This run uses the ASAP7 PDK with modified .lib files. The gates' delay, capacitance and power values were changed, so the results differ from those of the original ASAP7. The other PDK files (.lef, .gds, wire RC) are unchanged.

--- src/rtl/tis_link.sv ---
// tis_link: two independent one-word handshake channels (A->B, B->A) with write saturation
// define TIS_LINK_BYPASS_EN for same-cycle forwarding of a write to the reader
module tis_link_ch #(
  parameter int WIDTH = 11,
  parameter int LIMIT = 999
) (
  input  logic             clk,
  input  logic             rst,
  input  logic             wr,
  input  logic [WIDTH-1:0] wdata,
  input  logic             rd,
  output logic             wready,
  output logic             wack,
  output logic             rready,
  output logic [WIDTH-1:0] rdata
);
  localparam logic [1:0] EMPTY = 2'd0, FULL = 2'd1, ACK = 2'd2;
  localparam logic signed [WIDTH-1:0] PMAX = WIDTH'(LIMIT);
  localparam logic signed [WIDTH-1:0] NMIN = WIDTH'(-LIMIT);
  logic [1:0] st_q, st_d;
  logic [WIDTH-1:0] data_q, data_d, sat;
  logic take, byp;
  always_comb begin
    sat = ($signed(wdata) > PMAX) ? PMAX : ($signed(wdata) < NMIN) ? NMIN : wdata;
    take = (st_q == EMPTY) && wr;
`ifdef TIS_LINK_BYPASS_EN
    byp = take;
`else
    byp = 1'b0;
`endif
    data_d = take ? sat : data_q;
    st_d = (st_q == ACK) ? EMPTY :
           (st_q == FULL) ? (rd ? ACK : FULL) :
           take ? ((byp && rd) ? ACK : FULL) : EMPTY;
    wready = st_q == EMPTY;
    wack = st_q == ACK;
    rready = (st_q == FULL) || byp;
    rdata = byp ? sat : data_q;
  end
  always_ff @(posedge clk or posedge rst)
    if (rst) begin
      st_q <= EMPTY;
      data_q <= '0;
    end else begin
      st_q <= st_d;
      data_q <= data_d;
    end
endmodule

module tis_link #(
  parameter int WIDTH = 11,
  parameter int LIMIT = 999
) (
  input  logic             clk,
  input  logic             rst,
  input  logic             a_write,
  input  logic [WIDTH-1:0] a_data,
  output logic             a_wready,
  output logic             a_wack,
  input  logic             a_read,
  output logic             a_rready,
  output logic [WIDTH-1:0] a_rdata,
  input  logic             b_write,
  input  logic [WIDTH-1:0] b_data,
  output logic             b_wready,
  output logic             b_wack,
  input  logic             b_read,
  output logic             b_rready,
  output logic [WIDTH-1:0] b_rdata
);
  tis_link_ch #(.WIDTH(WIDTH), .LIMIT(LIMIT)) u_ab (
    .clk(clk), .rst(rst), .wr(a_write), .wdata(a_data), .rd(b_read),
    .wready(a_wready), .wack(a_wack), .rready(b_rready), .rdata(b_rdata)
  );
  tis_link_ch #(.WIDTH(WIDTH), .LIMIT(LIMIT)) u_ba (
    .clk(clk), .rst(rst), .wr(b_write), .wdata(b_data), .rd(a_read),
    .wready(b_wready), .wack(b_wack), .rready(a_rready), .rdata(a_rdata)
  );
endmodule

--- config.mk ---
export PLATFORM = asap7
export DESIGN_NAME = tis_link
export DESIGN_NICKNAME = d
export VERILOG_FILES = /design/src/rtl/tis_link.sv
export SDC_FILE = /design/constraint.sdc
export NUM_CORES = 1
export LEC_CHECK = 0
export BUFFER_PORTS_ARGS = -buffer_cell BUFx2_ASAP7_75t_R
export CORE_UTILIZATION = 55
export CORNER = TC
export DETAILED_ROUTE_END_ITERATION = 8
export PLACE_DENSITY = 0.86
export SETUP_SLACK_MARGIN = 30.0
export SYNTH_ARGS = -nofsm -noshare
export SYNTH_HDL_FRONTEND = slang
export SYNTH_SLANG_ARGS = --single-unit
export TC_NLDM_LIB_FILES = /design/modified/asap7sc7p5t_AO_RVT_TT_nldm_211120.lib /design/modified/asap7sc7p5t_INVBUF_RVT_TT_nldm_220122.lib /design/modified/asap7sc7p5t_OA_RVT_TT_nldm_211120.lib /design/modified/asap7sc7p5t_SIMPLE_RVT_TT_nldm_211120.lib /design/modified/asap7sc7p5t_SEQ_RVT_TT_nldm_220123.lib
--- constraint.sdc ---
# times in ps, capacitances in fF
create_clock -name clk -period 290 [get_ports clk]
set_input_delay 87 -clock clk [delete_from_list [all_inputs] [get_ports clk]]
set_output_delay 87 -clock clk [all_outputs]
set_load 2 [all_outputs]
--- asap7_excerpts/config.mk ---
# From asap7/config.mk (excerpt)
# A value set with ?= is a default, which the design's own settings replace.
export DONT_USE_CELLS          = *x1p*_ASAP7* *xp*_ASAP7*
export DONT_USE_CELLS          += SDF* ICG*
export PLACE_DENSITY ?= 0.60
export MIN_ROUTING_LAYER       ?= M2
export MIN_CLK_ROUTING_LAYER   ?= M4
export MAX_ROUTING_LAYER       ?= M7
--- asap7_excerpts/tech.lef ---
# From asap7/lef/asap7_tech_1x_201209.lef (excerpt)
LAYER M1
  TYPE ROUTING ;
  DIRECTION VERTICAL ;
  PITCH 0.036 ;
  WIDTH 0.018 ;
END M1
LAYER M2
  TYPE ROUTING ;
  DIRECTION HORIZONTAL ;
  WIDTH 0.018 ;
  PITCH 0.045 0.036 ;
END M2
LAYER M3
  TYPE ROUTING ;
  DIRECTION VERTICAL ;
  PITCH 0.036 ;
  WIDTH 0.018 ;
END M3
LAYER M4
  TYPE ROUTING ;
  DIRECTION HORIZONTAL ;
  PITCH 0.048 ;
  WIDTH 0.024 ;
END M4
LAYER M5
  TYPE ROUTING ;
  DIRECTION VERTICAL ;
  PITCH 0.048 ;
  WIDTH 0.024 ;
END M5
LAYER M6
  TYPE ROUTING ;
  DIRECTION HORIZONTAL ;
  PITCH 0.064 ;
  WIDTH 0.032 ;
END M6
LAYER M7
  TYPE ROUTING ;
  DIRECTION VERTICAL ;
  PITCH 0.064 ;
  WIDTH 0.032 ;
  TYPE ROUTING ;
  DIRECTION VERTICAL ;
END M7
# From asap7/lef/asap7sc7p5t_28_R_1x_220121a.lef (excerpt)
SITE asap7sc7p5t
  CLASS CORE ;
  SIZE 0.054 BY 0.270 ;
END asap7sc7p5t
--- asap7_excerpts/setRC.tcl ---
# From asap7/setRC.tcl (excerpt)
# kohm/um and fF/um, for estimates until the routed wires are extracted.
set_layer_rc -layer M2 -resistance 4.62311E-02 -capacitance 1.84542E-01
set_layer_rc -layer M3 -resistance 3.63251E-02 -capacitance 1.53955E-01
set_layer_rc -layer M4 -resistance 2.03083E-02 -capacitance 1.89434E-01
set_layer_rc -layer M5 -resistance 1.93005E-02 -capacitance 1.71593E-01
set_layer_rc -layer M6 -resistance 1.18619E-02 -capacitance 1.76146E-01
set_layer_rc -layer M7 -resistance 1.25311E-02 -capacitance 1.47030E-01
set_wire_rc -signal -resistance 3.23151E-02 -capacitance 1.73323E-01
set_wire_rc -clock -resistance 5.13971E-02 -capacitance 1.44549E-01
--- asap7_excerpts/modified/cells.lib ---
/* modified .lib (not the original values) */
/* An excerpt, not the whole library; the values are the modified ones that the flow read. It holds,
   for a selection of cell families, the type with the most total area after synthesis of the first
   run. It also covers part of the worst setup path after layout of the first run. Delay tables are
   given for some arcs of that path, cut to the rows and columns near its slews and loads. Further
   tables are examples, with their first few index points only. Units and nominal conditions, the
   same in each file, are given once. Other cells, attributes and tables are omitted. */
/* /design/modified/asap7sc7p5t_AO_RVT_TT_nldm_211120.lib (modified) */
library (asap7sc7p5t_AO_RVT_TT_nldm_211120) {
  delay_model : table_lookup;
  capacitive_load_unit (1,ff);
  leakage_power_unit : "1pW";
  time_unit : "1ps";
  voltage_unit : "1V";
  nom_voltage : 0.7;
  lu_table_template (delay_template_7x7_x1) {
    variable_1 : input_net_transition;
    variable_2 : total_output_net_capacitance;
  }
  cell (AO21x2_ASAP7_75t_R) {
    area : 0.10206;
    leakage_power () {
      value : 287.236;
    }
    pin (Y) {
      direction : output;
      function : "(A1 * A2) + (B)";
      timing () {
        related_pin : "A1";
        timing_sense : positive_unate;
        timing_type : combinational;
        cell_rise (delay_template_7x7_x1) {
          index_1 ("5, 10");
          index_2 ("1.44, 2.88");
          values ( \
            "19.4728, 22.9862", \
            "20.5729, 24.0802" \
          );
        }
      }
    }
    pin (A1) {
      direction : input;
      capacitance : 0.478452;
    }
    pin (A2) {
      direction : input;
      capacitance : 0.491748;
    }
    pin (B) {
      direction : input;
      capacitance : 0.492304;
    }
  }
}
/* /design/modified/asap7sc7p5t_INVBUF_RVT_TT_nldm_220122.lib (modified) */
library (asap7sc7p5t_INVBUF_RVT_TT_nldm_211120) {
  lu_table_template (delay_template_7x7_x1) {
    variable_1 : input_net_transition;
    variable_2 : total_output_net_capacitance;
  }
  power_lut_template (power_template_7x7_x1) {
    variable_1 : input_transition_time;
    variable_2 : total_output_net_capacitance;
  }
  cell (BUFx2_ASAP7_75t_R) {
    area : 0.0729;
    leakage_power () {
      value : 197.818;
    }
    pin (Y) {
      direction : output;
      function : "A";
      timing () {
        related_pin : "A";
        timing_sense : positive_unate;
        timing_type : combinational;
        cell_rise (delay_template_7x7_x1) {
          index_1 ("5, 10");
          index_2 ("1.44, 2.88");
          values ( \
            "14.3968, 17.2155", \
            "15.9081, 18.6676" \
          );
        }
      }
    }
    pin (A) {
      direction : input;
      capacitance : 0.395366;
    }
  }
  cell (INVx1_ASAP7_75t_R) {
    area : 0.04374;
    leakage_power () {
      value : 80.3193;
    }
    pin (Y) {
      direction : output;
      function : "!A";
      timing () {
        related_pin : "A";
        timing_sense : negative_unate;
        timing_type : combinational;
        cell_rise (delay_template_7x7_x1) {
          index_1 ("10, 20, 40");
          index_2 ("0.72, 1.44, 2.88, 5.76");
          values ( \
            "6.35053, 8.47961, 12.6384, 20.9787", \
            "8.46304, 11.1461, 15.4502, 23.694", \
            "11.4536, 15.11, 20.6124, 29.1722" \
          );
        }
      }
      internal_power () {
        related_pin : "A";
        rise_power (power_template_7x7_x1) {
          index_1 ("5, 10");
          index_2 ("0.72, 1.44, 2.88");
          values ( \
            "0.105771, 0.108539, 0.110408", \
            "0.101126, 0.103737, 0.104537" \
          );
        }
      }
    }
    pin (A) {
      direction : input;
      capacitance : 0.495942;
    }
  }
}
/* /design/modified/asap7sc7p5t_OA_RVT_TT_nldm_211120.lib (modified) */
library (asap7sc7p5t_OA_RVT_TT_nldm_211120) {
  lu_table_template (delay_template_7x7_x1) {
    variable_1 : input_net_transition;
    variable_2 : total_output_net_capacitance;
  }
  power_lut_template (power_template_7x7_x1) {
    variable_1 : input_transition_time;
    variable_2 : total_output_net_capacitance;
  }
  cell (OA21x2_ASAP7_75t_R) {
    area : 0.10206;
    leakage_power () {
      value : 167.153;
    }
    pin (Y) {
      direction : output;
      function : "(A1 * B) + (A2 * B)";
      timing () {
        related_pin : "A1";
        timing_sense : positive_unate;
        timing_type : combinational;
        cell_rise (delay_template_7x7_x1) {
          index_1 ("5, 10, 20");
          index_2 ("1.44, 2.88");
          values ( \
            "12.6209, 14.8276", \
            "13.531, 15.7361", \
            "15.5117, 17.6834" \
          );
        }
      }
      internal_power () {
        related_pin : "B";
        when : "(!A1 * A2)";
        rise_power (power_template_7x7_x1) {
          index_1 ("5, 10, 20");
          index_2 ("1.44, 2.88");
          values ( \
            "0.212824, 0.223108", \
            "0.208287, 0.218261", \
            "0.203159, 0.207777" \
          );
        }
      }
    }
    pin (A1) {
      direction : input;
      capacitance : 0.416013;
    }
    pin (A2) {
      direction : input;
      capacitance : 0.438668;
    }
    pin (B) {
      direction : input;
      capacitance : 0.42949;
    }
  }
}
/* /design/modified/asap7sc7p5t_SIMPLE_RVT_TT_nldm_211120.lib (modified) */
library (asap7sc7p5t_SIMPLE_RVT_TT_nldm_211120) {
  lu_table_template (delay_template_7x7_x1) {
    variable_1 : input_net_transition;
    variable_2 : total_output_net_capacitance;
  }
  cell (AND2x2_ASAP7_75t_R) {
    area : 0.08748;
    leakage_power () {
      value : 197.718;
    }
    pin (Y) {
      direction : output;
      function : "(A * B)";
      timing () {
        related_pin : "B";
        timing_sense : positive_unate;
        timing_type : combinational;
        cell_rise (delay_template_7x7_x1) {
          index_1 ("5, 10, 20, 40");
          index_2 ("1.44, 2.88");
          values ( \
            "12.0202, 14.2598", \
            "13.046, 15.2814", \
            "14.9359, 17.1547", \
            "18.0951, 20.3682" \
          );
        }
      }
    }
    pin (A) {
      direction : input;
      capacitance : 0.381828;
    }
    pin (B) {
      direction : input;
      capacitance : 0.415794;
    }
  }
  cell (NAND2x1_ASAP7_75t_R) {
    area : 0.08748;
    leakage_power () {
      value : 166.961;
    }
    pin (Y) {
      direction : output;
      function : "(!A) + (!B)";
      timing () {
        related_pin : "A";
        timing_sense : negative_unate;
        timing_type : combinational;
        cell_rise (delay_template_7x7_x1) {
          index_1 ("5, 10, 20");
          index_2 ("0.72, 1.44");
          values ( \
            "6.53757, 8.40502", \
            "7.61827, 9.54702", \
            "9.92294, 11.8153" \
          );
        }
      }
    }
    pin (A) {
      direction : input;
      capacitance : 1.01989;
    }
    pin (B) {
      direction : input;
      capacitance : 1.02004;
    }
  }
  cell (NOR2x1_ASAP7_75t_R) {
    area : 0.08748;
    leakage_power () {
      value : 101.758;
    }
    pin (Y) {
      direction : output;
      function : "(!A * !B)";
      timing () {
        related_pin : "A";
        timing_sense : negative_unate;
        timing_type : combinational;
        cell_rise (delay_template_7x7_x1) {
          index_1 ("5, 10");
          index_2 ("0.72, 1.44");
          values ( \
            "5.88756, 7.66735", \
            "6.84139, 8.63524" \
          );
        }
      }
    }
    pin (A) {
      direction : input;
      capacitance : 1.1015;
    }
    pin (B) {
      direction : input;
      capacitance : 1.1189;
    }
  }
  cell (OR2x2_ASAP7_75t_R) {
    area : 0.08748;
    leakage_power () {
      value : 156.193;
    }
    pin (Y) {
      direction : output;
      function : "(A) + (B)";
      timing () {
        related_pin : "A";
        timing_sense : positive_unate;
        timing_type : combinational;
        cell_rise (delay_template_7x7_x1) {
          index_1 ("5, 10");
          index_2 ("1.44, 2.88");
          values ( \
            "15.139, 17.8995", \
            "16.5825, 19.356" \
          );
        }
      }
    }
    pin (A) {
      direction : input;
      capacitance : 0.521919;
    }
    pin (B) {
      direction : input;
      capacitance : 0.536387;
    }
  }
  cell (TIEHIx1_ASAP7_75t_R) {
    area : 0.04374;
    leakage_power () {
      value : 0.780381;
    }
    pin (H) {
      direction : output;
      function : "1";
    }
  }
}
/* /design/modified/asap7sc7p5t_SEQ_RVT_TT_nldm_220123.lib (modified) */
library (asap7sc7p5t_SEQ_RVT_TT_nldm_220123) {
  lu_table_template (delay_template_7x7) {
    variable_1 : input_net_transition;
    variable_2 : total_output_net_capacitance;
  }
  power_lut_template (passive_power_template_7x1) {
    variable_1 : input_transition_time;
  }
  cell (DFFASRHQNx1_ASAP7_75t_R) {
    area : 0.37908;
    leakage_power () {
      value : 513.628;
    }
    pin (QN) {
      direction : output;
      function : "IQN";
      timing () {
        related_pin : "CLK";
        timing_sense : non_unate;
        timing_type : rising_edge;
        cell_fall (delay_template_7x7) {
          index_1 ("20, 40");
          index_2 ("1.44, 2.88");
          values ( \
            "43.6197, 49.8913", \
            "47.5285, 53.802" \
          );
        }
      }
    }
    pin (CLK) {
      direction : input;
      capacitance : 0.402722;
      internal_power () {
        when : "(!D * !RESETN * !SETN * !QN)";
        rise_power (passive_power_template_7x1) {
          index_1 ("5, 10");
          values ( \
            "0.363139, 0.359187" \
          );
        }
      }
    }
    pin (D) {
      direction : input;
      capacitance : 0.488661;
    }
    pin (RESETN) {
      direction : input;
      capacitance : 0.643617;
    }
    pin (SETN) {
      direction : input;
      capacitance : 0.939122;
    }
    ff (IQN,IQNN) {
      clear : "!SETN";
      clocked_on : "CLK";
      next_state : "!D";
      preset : "!RESETN";
    }
  }
}
# results with the modified .lib
Use of the excerpt's cells after synthesis of the first run

Cells by type:

| cell type                     | number | area of all instances (um^2) |
|---|---|---|
| DFFASRHQNx1                   | 26     | 9.856 |
| OA21x2                        | 16     | 1.633 |
| INVx1                         | 33     | 1.443 |
| BUFx2                         | 15     | 1.094 |
| OR2x2                         | 10     | 0.875 |
| AND2x2                        | 7      | 0.612 |
| NAND2x1                       | 4      | 0.350 |
| NOR2x1                        | 4      | 0.350 |
| AO21x2                        | 2      | 0.204 |
| TIEHIx1                       | 1      | 0.044 |
| types not in the excerpt (12) | 35     | 4.257 |
| all cells                     | 153    | 20.718 |

Worst setup path after layout of the first run, arc by arc

Loads are pin plus wire capacitance. Wire resistance can move a delay away from a plain table lookup.

Path type: register -> output
Launch clock arrival: 40.1 ps

Arc by arc:

| cell type   | pins      | edge in and out | wire delay to the input (ps) | slew at the input (ps) | fanout | load capacitance (fF) | cell delay (ps) |
|---|---|---|---|---|---|---|---|
| DFFASRHQNx1 | CLK to QN | rise to fall    | 0.0                          | 34.0                   | 3      | 1.99                  | 48.7 |
| INVx1       | A to Y    | fall to rise    | 0.2                          | 22.4                   | 3      | 2.31                  | 14.2 |
| AND2x2      | B to Y    | rise to rise    | 0.2                          | 18.8                   | 2      | 1.17                  | 14.3 |
| BUFx2       | A to Y    | rise to rise    | 0.1                          | 6.8                    | 1      | 2.19                  | 16.3 |

Arrival time: 134.2 ps
Required time: 203.0 ps
Setup slack: 68.8 ps

# results with the modified .lib
==> results of run 1 <==
-- cell type report --
type | instances | area [um^2]
fill | 207 | 10.3
sequential | 26 | 9.86
multi-input combinational | 74 | 7.70
timing repair buffer | 55 | 4.01
inverter | 33 | 1.44
tap | 44 | 1.28
tie | 26 | 1.14
clock buffer | 4 | 0.539
-- critical path, delay by kind of cell, from the launching register on --
family	cells	cell delay [ps]
AND/OR/NAND/NOR	1	14
buffers and inverters	2	31
flip-flops	1	49
-- metal layers --
metal	vias to the layer above	track usage [%]	share of wire, %
M3	84	15.1	49
M6	0	0	0
M4	44	2.29	6.5
M2	784	13.4	32
M1	571	-	-
M7	-	0	0
M5	0	5.65	12
-- state kept, by name, indices dropped and copies added, names as in the netlist --
name	cells
u_ba.rdata	11
u_ab.st_q	2
u_ba.st_q	2
u_ab.rdata	11
-- Yosys cell counts (4+ instances only) --
library cell              n
OAI22x1_ASAP7_75t_R       4
BUFx6f_ASAP7_75t_R        4
BUFx2_ASAP7_75t_R        15
OA22x2_ASAP7_75t_R        4
OR3x1_ASAP7_75t_R         4
OR2x2_ASAP7_75t_R        10
NAND2x1_ASAP7_75t_R       4
DFFASRHQNx1_ASAP7_75t_R  26
OA21x2_ASAP7_75t_R       16
AND3x1_ASAP7_75t_R        6
INVx1_ASAP7_75t_R        33
AND2x2_ASAP7_75t_R        7
NOR2x1_ASAP7_75t_R        4
-- power groups by stage --
stage	logic (W)	registers, W	clock network (W)
final	0.000222	0.000238	0.0000707
after global placement	0.000221	0.000241	0
after global routing	0.000232	0.000240	0.0000745
after floorplan	0.000195	0.000239	0
after detailed placement	0.000223	0.000243	0
after CTS	0.000224	0.000238	0.0000718
-- metrics by stage --
step                setup WS, ps  power (W)  std cells  utilization [%]
floorplan                   96.9   0.000433        178                -
global placement            87.9   0.000463        258             70.2
detailed placement          86.0   0.000466        258             70.2
CTS                         68.1   0.000534        262             71.6
global route                63.7   0.000546        262             71.6
finish                      68.8   0.000530        262             71.6
-- cell families (layout without fill, tap and decap cells) --
| group | count (synthesis) | in the layout | synth area share (%) |
|---|---|---|---|
| DFF | 26 | 26 | 47.6 |
| other | 1 | 26 | 0.211 |
| and+or+nand+nor | 42 | 42 | 18.6 |
| AOI/OAI and AO/OA | 32 | 32 | 18.6 |
| buffers and inverters | 52 | 92 | 15.1 |
-- worst max-delay path by stage --
stage / slack [ps] / cells past startpoint / endpoint
5_1_grt: 64 / 3 / a_rready
3_3_place_gp: 88 / 5 / u_ba.rdata[4]
3_5_place_dp: 86 / 5 / u_ab.rdata[4]
2_1_floorplan: 97 / 5 / u_ba.rdata[1]
6_report: 69 / 3 / a_rready
4_1_cts: 68 / 3 / a_rready
==> summary by stage, run 1 <==
Clock tree
CTS built an H-tree with a depth of 1. In this run the post-CTS setup repair buffer count came out at 0. The number of clock buffers added by TritonCTS is 3. At the later pin of the worst-skew pair, clock insertion delay measures between 40 and 50 ps. The number of hold buffers added after CTS was 0.

TritonCTS built the clock tree. The tree is rooted in a BUFx2_ASAP7_75t_R. No sink is reached through more buffers than the 2 on the longest clock path. The sink count of the clock tree is 26. Gates resized during post-CTS repair numbered 0. Clock-pin slew was measured on the worst setup and hold paths at 34 ps.

Worst hold path
The worst hold path begins at u_ab.rdata[4]. Along the worst hold path, the cell count comes to 1. The path with the worst hold slack has its endpoint at u_ab.rdata[4]. The class of the tightest hold or removal check is flip-flop to flip-flop.

Die
The floorplan has 22 rows. The area of the die is 66.2 um^2. The placeable core region is 36.2 um^2. The starting utilization of the core area is 57.2%. Pin placement for this block handled 56 I/O pins.

From left edge to right edge, the die measures 8.14 um. The die height is 8.14 um.

Route
The first-pass iteration count of the detailed router is 2. In the routed design, unresolved DRC markers number 0. The post-route M2 wirelength is 123 um. The number of vias after detailed routing is 1483. After detailed routing, the number of vias per cell comes to 5.66. In this run the remaining antenna-violating nets after routing total 0. The routed wire length on M3 is 189 um. The detailed-route wire length per cell is approximately 1.5 um. The routed length on M4 is 25 um.

The routed design has between 300 and 400 um of wire. The violation count after the first detailed-route iteration is 10.

STA
Between clock sinks in the finished design, the worst skew comes to 3.60 ps. The final hold slack is about 34 ps. The setup violation total in the final timing report is 0.

The setup TNS after final layout is 0 ps. The final number of hold-violating endpoints came to 0. The slew of the pin with the lowest slew margin is ~140 ps. The count of final max-slew check failures is 0.

The minimum clock period after layout is 221 ps. Setup repair after global routing left no endpoint under its margin. The maximum operating frequency is ~4500 MHz.

The max-slew headroom at the worst pin is between 50% and 60%. The period utilization is 76.3%.

Setup path
By startpoint and endpoint, the worst setup path is classified as flip-flop to output pin. The startpoint of the most critical register-to-register path is u_ba.st_q[1]. The endpoint kind of the worst setup timing path is an output pin. Setup slack on the worst reg-to-reg path comes out at 147 ps. In this run the worst setup path begins at u_ba.st_q[0]. In this design, the stage delay of the slowest critical-path cell is roughly 50 ps. Along the worst path, the maximum fanout reaches 3.

The slowest stage of the critical path is the DFFASRHQNx1_ASAP7_75t_R cell. The worst reg-to-reg path cell count is 3. The data arrival time of the critical path is between 100 and 150 ps.

The capture instance of the worst register-to-register path is u_ba.rdata[0]. Traced cell by cell, the critical path runs through INVx1 > AND2x2 > BUFx2. At the worst endpoint, the required time is approximately 200 ps.

STA classifies the critical path startpoint as a flip-flop.

Global route
For this run the aggregate overflow at the end of global routing stands at 0. Across every metal layer, demand over resource in global routing totals 7.38%. The largest net degree at the start of global routing is 27.

The via count of the first global-routing pass is roughly 1500. The first-pass GRT wire length is 620 um.

Power and ir drop
Registers are responsible for 44.9% of the overall power. The worst ir drop on vdd is 6.42 mV. The net load switching power is 0.000138 W.

The internal portion of total power is 0.000392 W. The switching portion of total power is 26.0%. The clock share of power is 13.3%. The total power per unit cell area is 20400 nW/um^2. For this design the static power due to leakage is 24.3 nW. The relative contribution of combinational cells to total power is 41.8%.

Synth
The average instance in the mapped netlist occupies 0.135 um^2. The count of state elements after synthesis is 26. The register area share after synthesis is 47.6%.

Sorting the synthesized cells by area gives the leading types as DFFASRHQNx1_ASAP7_75t_R 48%, OA21x2_ASAP7_75t_R 7.9%, INVx1_ASAP7_75t_R 7.0%. The post-synthesis cell area is 20.7 um^2. Counting every instance in the synthesized netlist gives between 150 and 200.

The primary flip-flop cell chosen by synthesis mapping is DFFASRHQNx1_ASAP7_75t_R. Of all flip-flops after synthesis, the portion carrying an async set or reset was 100%. The share of Yosys cell area claimed by the top area cell type is a little under half. The count of cell types in the netlist is 22. For this run, the number of Yosys warnings is 1. The largest total area in the synthesized netlist belongs to DFFASRHQNx1_ASAP7_75t_R.

Run
The tool flagged a number of max-cap violations equal to 0.

Status
The run finished with clean final reports.

Placement
The final estimated routing congestion in global placement is 0.506. The number of I/O port buffers is 55. Detailed placement finished with a half-perimeter wire length of 315 um. The placed instances occupy a cell area of 25.4 um^2.

Finish
Compared with the post-synthesis result, the final layout area differs by 25.3%. Leaving out fill and tap cells, the most frequent cells in the layout are 58 x BUFx2_ASAP7_75t_R, 33 x INVx1_ASAP7_75t_R, 26 x DFFASRHQNx1_ASAP7_75t_R, 26 x TIEHIx1_ASAP7_75t_R, 16 x OA21x2_ASAP7_75t_R. The diode insertion count for antenna repair is 0. The fraction of final layout cells with drive strength greater than 1 is roughly half. Leaving out fill and tap cells, the most frequent cell in the layout is BUFx2_ASAP7_75t_R. For this run, the post-layout net count is 247.

The finished cells cover 26.0 um^2.
(Power assumes the default switching activity.)
==> inputs of run 2 (changes only) <==
- CORE_UTILIZATION: 55 -> 51
- PLACE_DENSITY: 0.86 -> 0.81
- clock period: 290 -> 227 ps (I/O delays scaled with it)
# results with the modified .lib
==> run 2 against run 1 <==
- final cell count increased by 1.9%
- clock-buffer cell count did not move
- via count down 1.8%
- setup slack worse by 36 ps
- combinational power is 37% higher
- utilization down 4.2 points
- sequential share of layout area is 0.71 points lower
- critical path type unchanged
- register-to-register slack got worse by 72 ps
- largest power group is now combinational cells
- highest routed layer unchanged
- clock skew is 0.061 ps higher
- worst hold slack about the same
==> summary by stage, run 2 (synthesized netlist as in run 1, its figures left out) <==
Status
Status: finished, final reports clean (unchanged).

STA
The final hold slack is 34.0 ps (about the same). The max-slew headroom at the worst pin is 81.3% (was 57.6%). The minimum clock period after layout is 194 ps. Unrepaired setup endpoints after global routing: true (was false). The setup TNS after final layout came to 0 ps (unchanged). The maximum operating frequency is 5160 MHz.

The count of final max-slew check failures is 0 (unchanged). The final number of hold-violating endpoints was 0 (unchanged). The setup violation total in the final timing report is 0 (unchanged). The maximum clock skew at final layout is 3.66 ps (was 3.60 ps). The slew of the pin with the lowest slew margin was 59.7 ps (was 136 ps). The period utilization is ~85%.

Setup path
The total buffers and inverters traversed by the critical path is 2 (unchanged). The worst reg-to-reg path cell count was 5 (was 3). The capture instance of the worst register-to-register path is u_ab.rdata[0] (was u_ba.rdata[0]). The startpoint kind of the worst setup timing path is a flip-flop (unchanged). The critical path's largest stage delay is 50 ps (was 49 ps). The data arrival time of the critical path came to 126 ps (was 134 ps). The type of the setup path with the least slack is flip-flop to output pin (unchanged). The data required time of the critical path is 159 ps (was 203 ps). The endpoint kind of the worst setup timing path is an output pin (unchanged).

The top fanout value on the critical path is 3 (unchanged). The internal reg-to-reg setup slack is 75 ps (was 147 ps). The top cell family by delay on the critical path is flip-flops (unchanged). The startpoint of the most critical register-to-register path is u_ab.st_q[1] (was u_ba.st_q[1]). The cell at the slowest stage of the critical path is DFFASRHQNx1_ASAP7_75t_R (unchanged). List of cells traversed by the critical path: INVx2 > AND2x2 > BUFx6f (was INVx1 > AND2x2 > BUFx2).

Route
The final wirelength is 368 um (was 382 um). The mean number of vias per cell was 5.45 (was 5.66). The post-route M2 wirelength is 118 um (was 123 um). The routed length on M4 is 27 um (was 25 um). The routed wire length on M3 was 179 um (was 189 um). The first-pass iteration count of the detailed router was 2 (unchanged). The remaining antenna violation count is 0 (unchanged). The detailed-route wire length per cell is 1.38 um (was 1.46 um).

The violation count after the first detailed-route iteration came to 15 (was 10). The number of vias after detailed routing was 1456 (was 1483). The number of remaining DRC errors is 0 (unchanged).

Power and ir drop
The worst ir drop on vdd came to 7.74 mV (was 6.42 mV). The total power per unit cell area came to 25300 nW/um^2 (was 20400 nW/um^2). The static leakage is 25.2 nW (was 24.3 nW).

Clock tree
The master cell of the clock root buffer is BUFx2_ASAP7_75t_R (unchanged). The sink count of the clock tree came to 26 (unchanged). The total number of H-tree levels came to 1 (unchanged). The maximum number of buffers from clock root to sink is 2 (unchanged). The source-to-sink clock delay at the later pin of the worst-skew pair is 39 ps (was 40 ps). The CTS buffer count was 3 (unchanged). The clock tree from TritonCTS is built (unchanged). The hold buffer count at cts was 0 (unchanged). The post-CTS clock slew at the launch and capture registers of the worst setup and hold paths was 32 ps (was 34 ps).

Die
The area of the die was 70.1 um^2 (was 66.2 um^2). The total I/O pin count is 56 (unchanged). The row count is 23 (was 22). The starting utilization of the core area is 52.8% (was 57.2%). The placeable core region is 39.2 um^2 (was 36.2 um^2).

The die width came to 8.37 um (was 8.14 um). The die height is 8.37 um (was 8.14 um).

Finish
The count of fill cells added during filler insertion is 230 (was 207). The synthesis-to-layout area growth came to 27.7% (was 25.3%). Top library cells by usage in the layout, fill and taps aside: 54 x BUFx2_ASAP7_75t_R, 31 x INVx1_ASAP7_75t_R, 26 x DFFASRHQNx1_ASAP7_75t_R, 26 x TIEHIx1_ASAP7_75t_R, 16 x OA21x2_ASAP7_75t_R (was 58 x BUFx2_ASAP7_75t_R, 33 x INVx1_ASAP7_75t_R, 26 x DFFASRHQNx1_ASAP7_75t_R, 26 x TIEHIx1_ASAP7_75t_R, 16 x OA21x2_ASAP7_75t_R). The net total in the final layout is 250 (was 247). The commonest non-fill, non-tap cell in the layout is BUFx2_ASAP7_75t_R (unchanged). The diode insertion count for antenna repair came to 0 (unchanged). The fraction of final layout cells with drive strength greater than 1 is 49.8% (was 48.2%).

Worst hold path
The hold path depth is 1 (unchanged). The class of the tightest hold or removal check is flip-flop to flip-flop (unchanged). The launch instance of the worst min-delay path is u_ab.rdata[4] (unchanged). The sink of the worst hold path was u_ab.rdata[4] (unchanged).

Placement
The number of I/O port buffers is 55 (unchanged). The final estimated routing congestion in global placement is 0.512 (was 0.506). The half-perimeter wire length after placement is 305 um (was 315 um).

Global route
The largest net degree at the start of global routing was 27 (unchanged). The total routing usage reported by global routing is 6.66% (was 7.38%). The via count of the first global-routing pass is 1525 (was 1506). The first-pass GRT wire length is 589 um (was 620 um). The sum of overflow across all layers after global routing is 0 (unchanged).

Run
The number of max-cap violations was 0 (unchanged).
run 2: cell types whose count changed in the layout (fill, tap and decap cells not counted):
cell and delta:
BUFx2_ASAP7_75t_R -4, BUFx4f_ASAP7_75t_R +1, BUFx3_ASAP7_75t_R +3, INVx1_ASAP7_75t_R -2, AND2x2_ASAP7_75t_R -1, BUFx16f_ASAP7_75t_R -1
BUFx6f_ASAP7_75t_R +4, INVx2_ASAP7_75t_R +2, AND2x4_ASAP7_75t_R +1
run 2: per-layer routing:
| layer | share of wire, % | vias up | GRT usage [%] |
|---|---|---|---|
| M1 | - | 577 | - |
| M6 | 0 | 0 | 0 |
| M5 | 11 | 0 | 4.83 |
| M4 | 7.3 | 44 | 2.12 |
| M7 | 0 | - | 0 |
| M2 | 32 | 755 | 12.1 |
| M3 | 49 | 80 | 13.8 |
run 2: area by class of cell:
| class | instances | area (um^2) | share of cell area, % |
|---|---|---|---|
| Sequential cell | 26 | 9.86 | 37.2 |
| Multi-Input combinational cell | 74 | 7.76 | 29.3 |
| Timing Repair Buffer | 58 | 4.56 | 17.2 |
| Inverter | 33 | 1.47 | 5.56 |
| Tap cell | 46 | 1.34 | 5.07 |
| Tie cell | 26 | 1.14 | 4.30 |
| Clock buffer | 4 | 0.335 | 1.27 |
run 2: worst max-delay path by stage:
stage,start,slack (ps),depth (start not counted),to
after floorplan,b_data[8],53,5,u_ba.rdata[1]
after global placement,b_data[8],44,5,u_ba.rdata[4]
after detailed placement,b_data[8],42,5,u_ba.rdata[4]
after CTS,u_ba.st_q[1],29,2,a_rready
after global routing,u_ba.st_q[1],28,2,a_rready
final,u_ba.st_q[0],33,3,a_rready
run 2: per-stage QoR:
step | total power, W | instances | cell area (um^2) | util (%) | worst slack [ps]
global placement | 0.000592 | 261 | 25.6 | 65.2 | 43.8
detailed placement | 0.000595 | 261 | 25.6 | 65.2 | 42.0
floorplan | 0.000554 | 178 | 21.8 | - | 52.8
finish | 0.000670 | 267 | 26.5 | 67.4 | 33.1
global route | 0.000692 | 267 | 26.5 | 67.4 | 27.8
CTS | 0.000654 | 265 | 25.9 | 66.1 | 29.3
run 2: where the power goes:
group / total, W / internal, W / switching (W)
registers: 0.000304 / 0.000283 / 0.0000208
clock network: 0.0000609 / 0.0000270 / 0.0000339
logic: 0.000305 / 0.000185 / 0.000121
total: 0.000670 / 0.000495 / 0.000175
run 2: repair_timing:
item | 4_1_cts | 5_1_grt
setup buffers | 0 | 2
gates resized for setup | 2 | 13
pin swaps | 2 | 3
setup endpoints to repair | 3 | 4
run 2: worst register-to-register path: cells and delay by family, from the launching register on:
kind                   cells  stage delay (ps)
buffers and inverters      1               14
flip-flops                 1               54
AND/OR/NAND/NOR            2               32
AO/OA/AOI/OAI              2               43
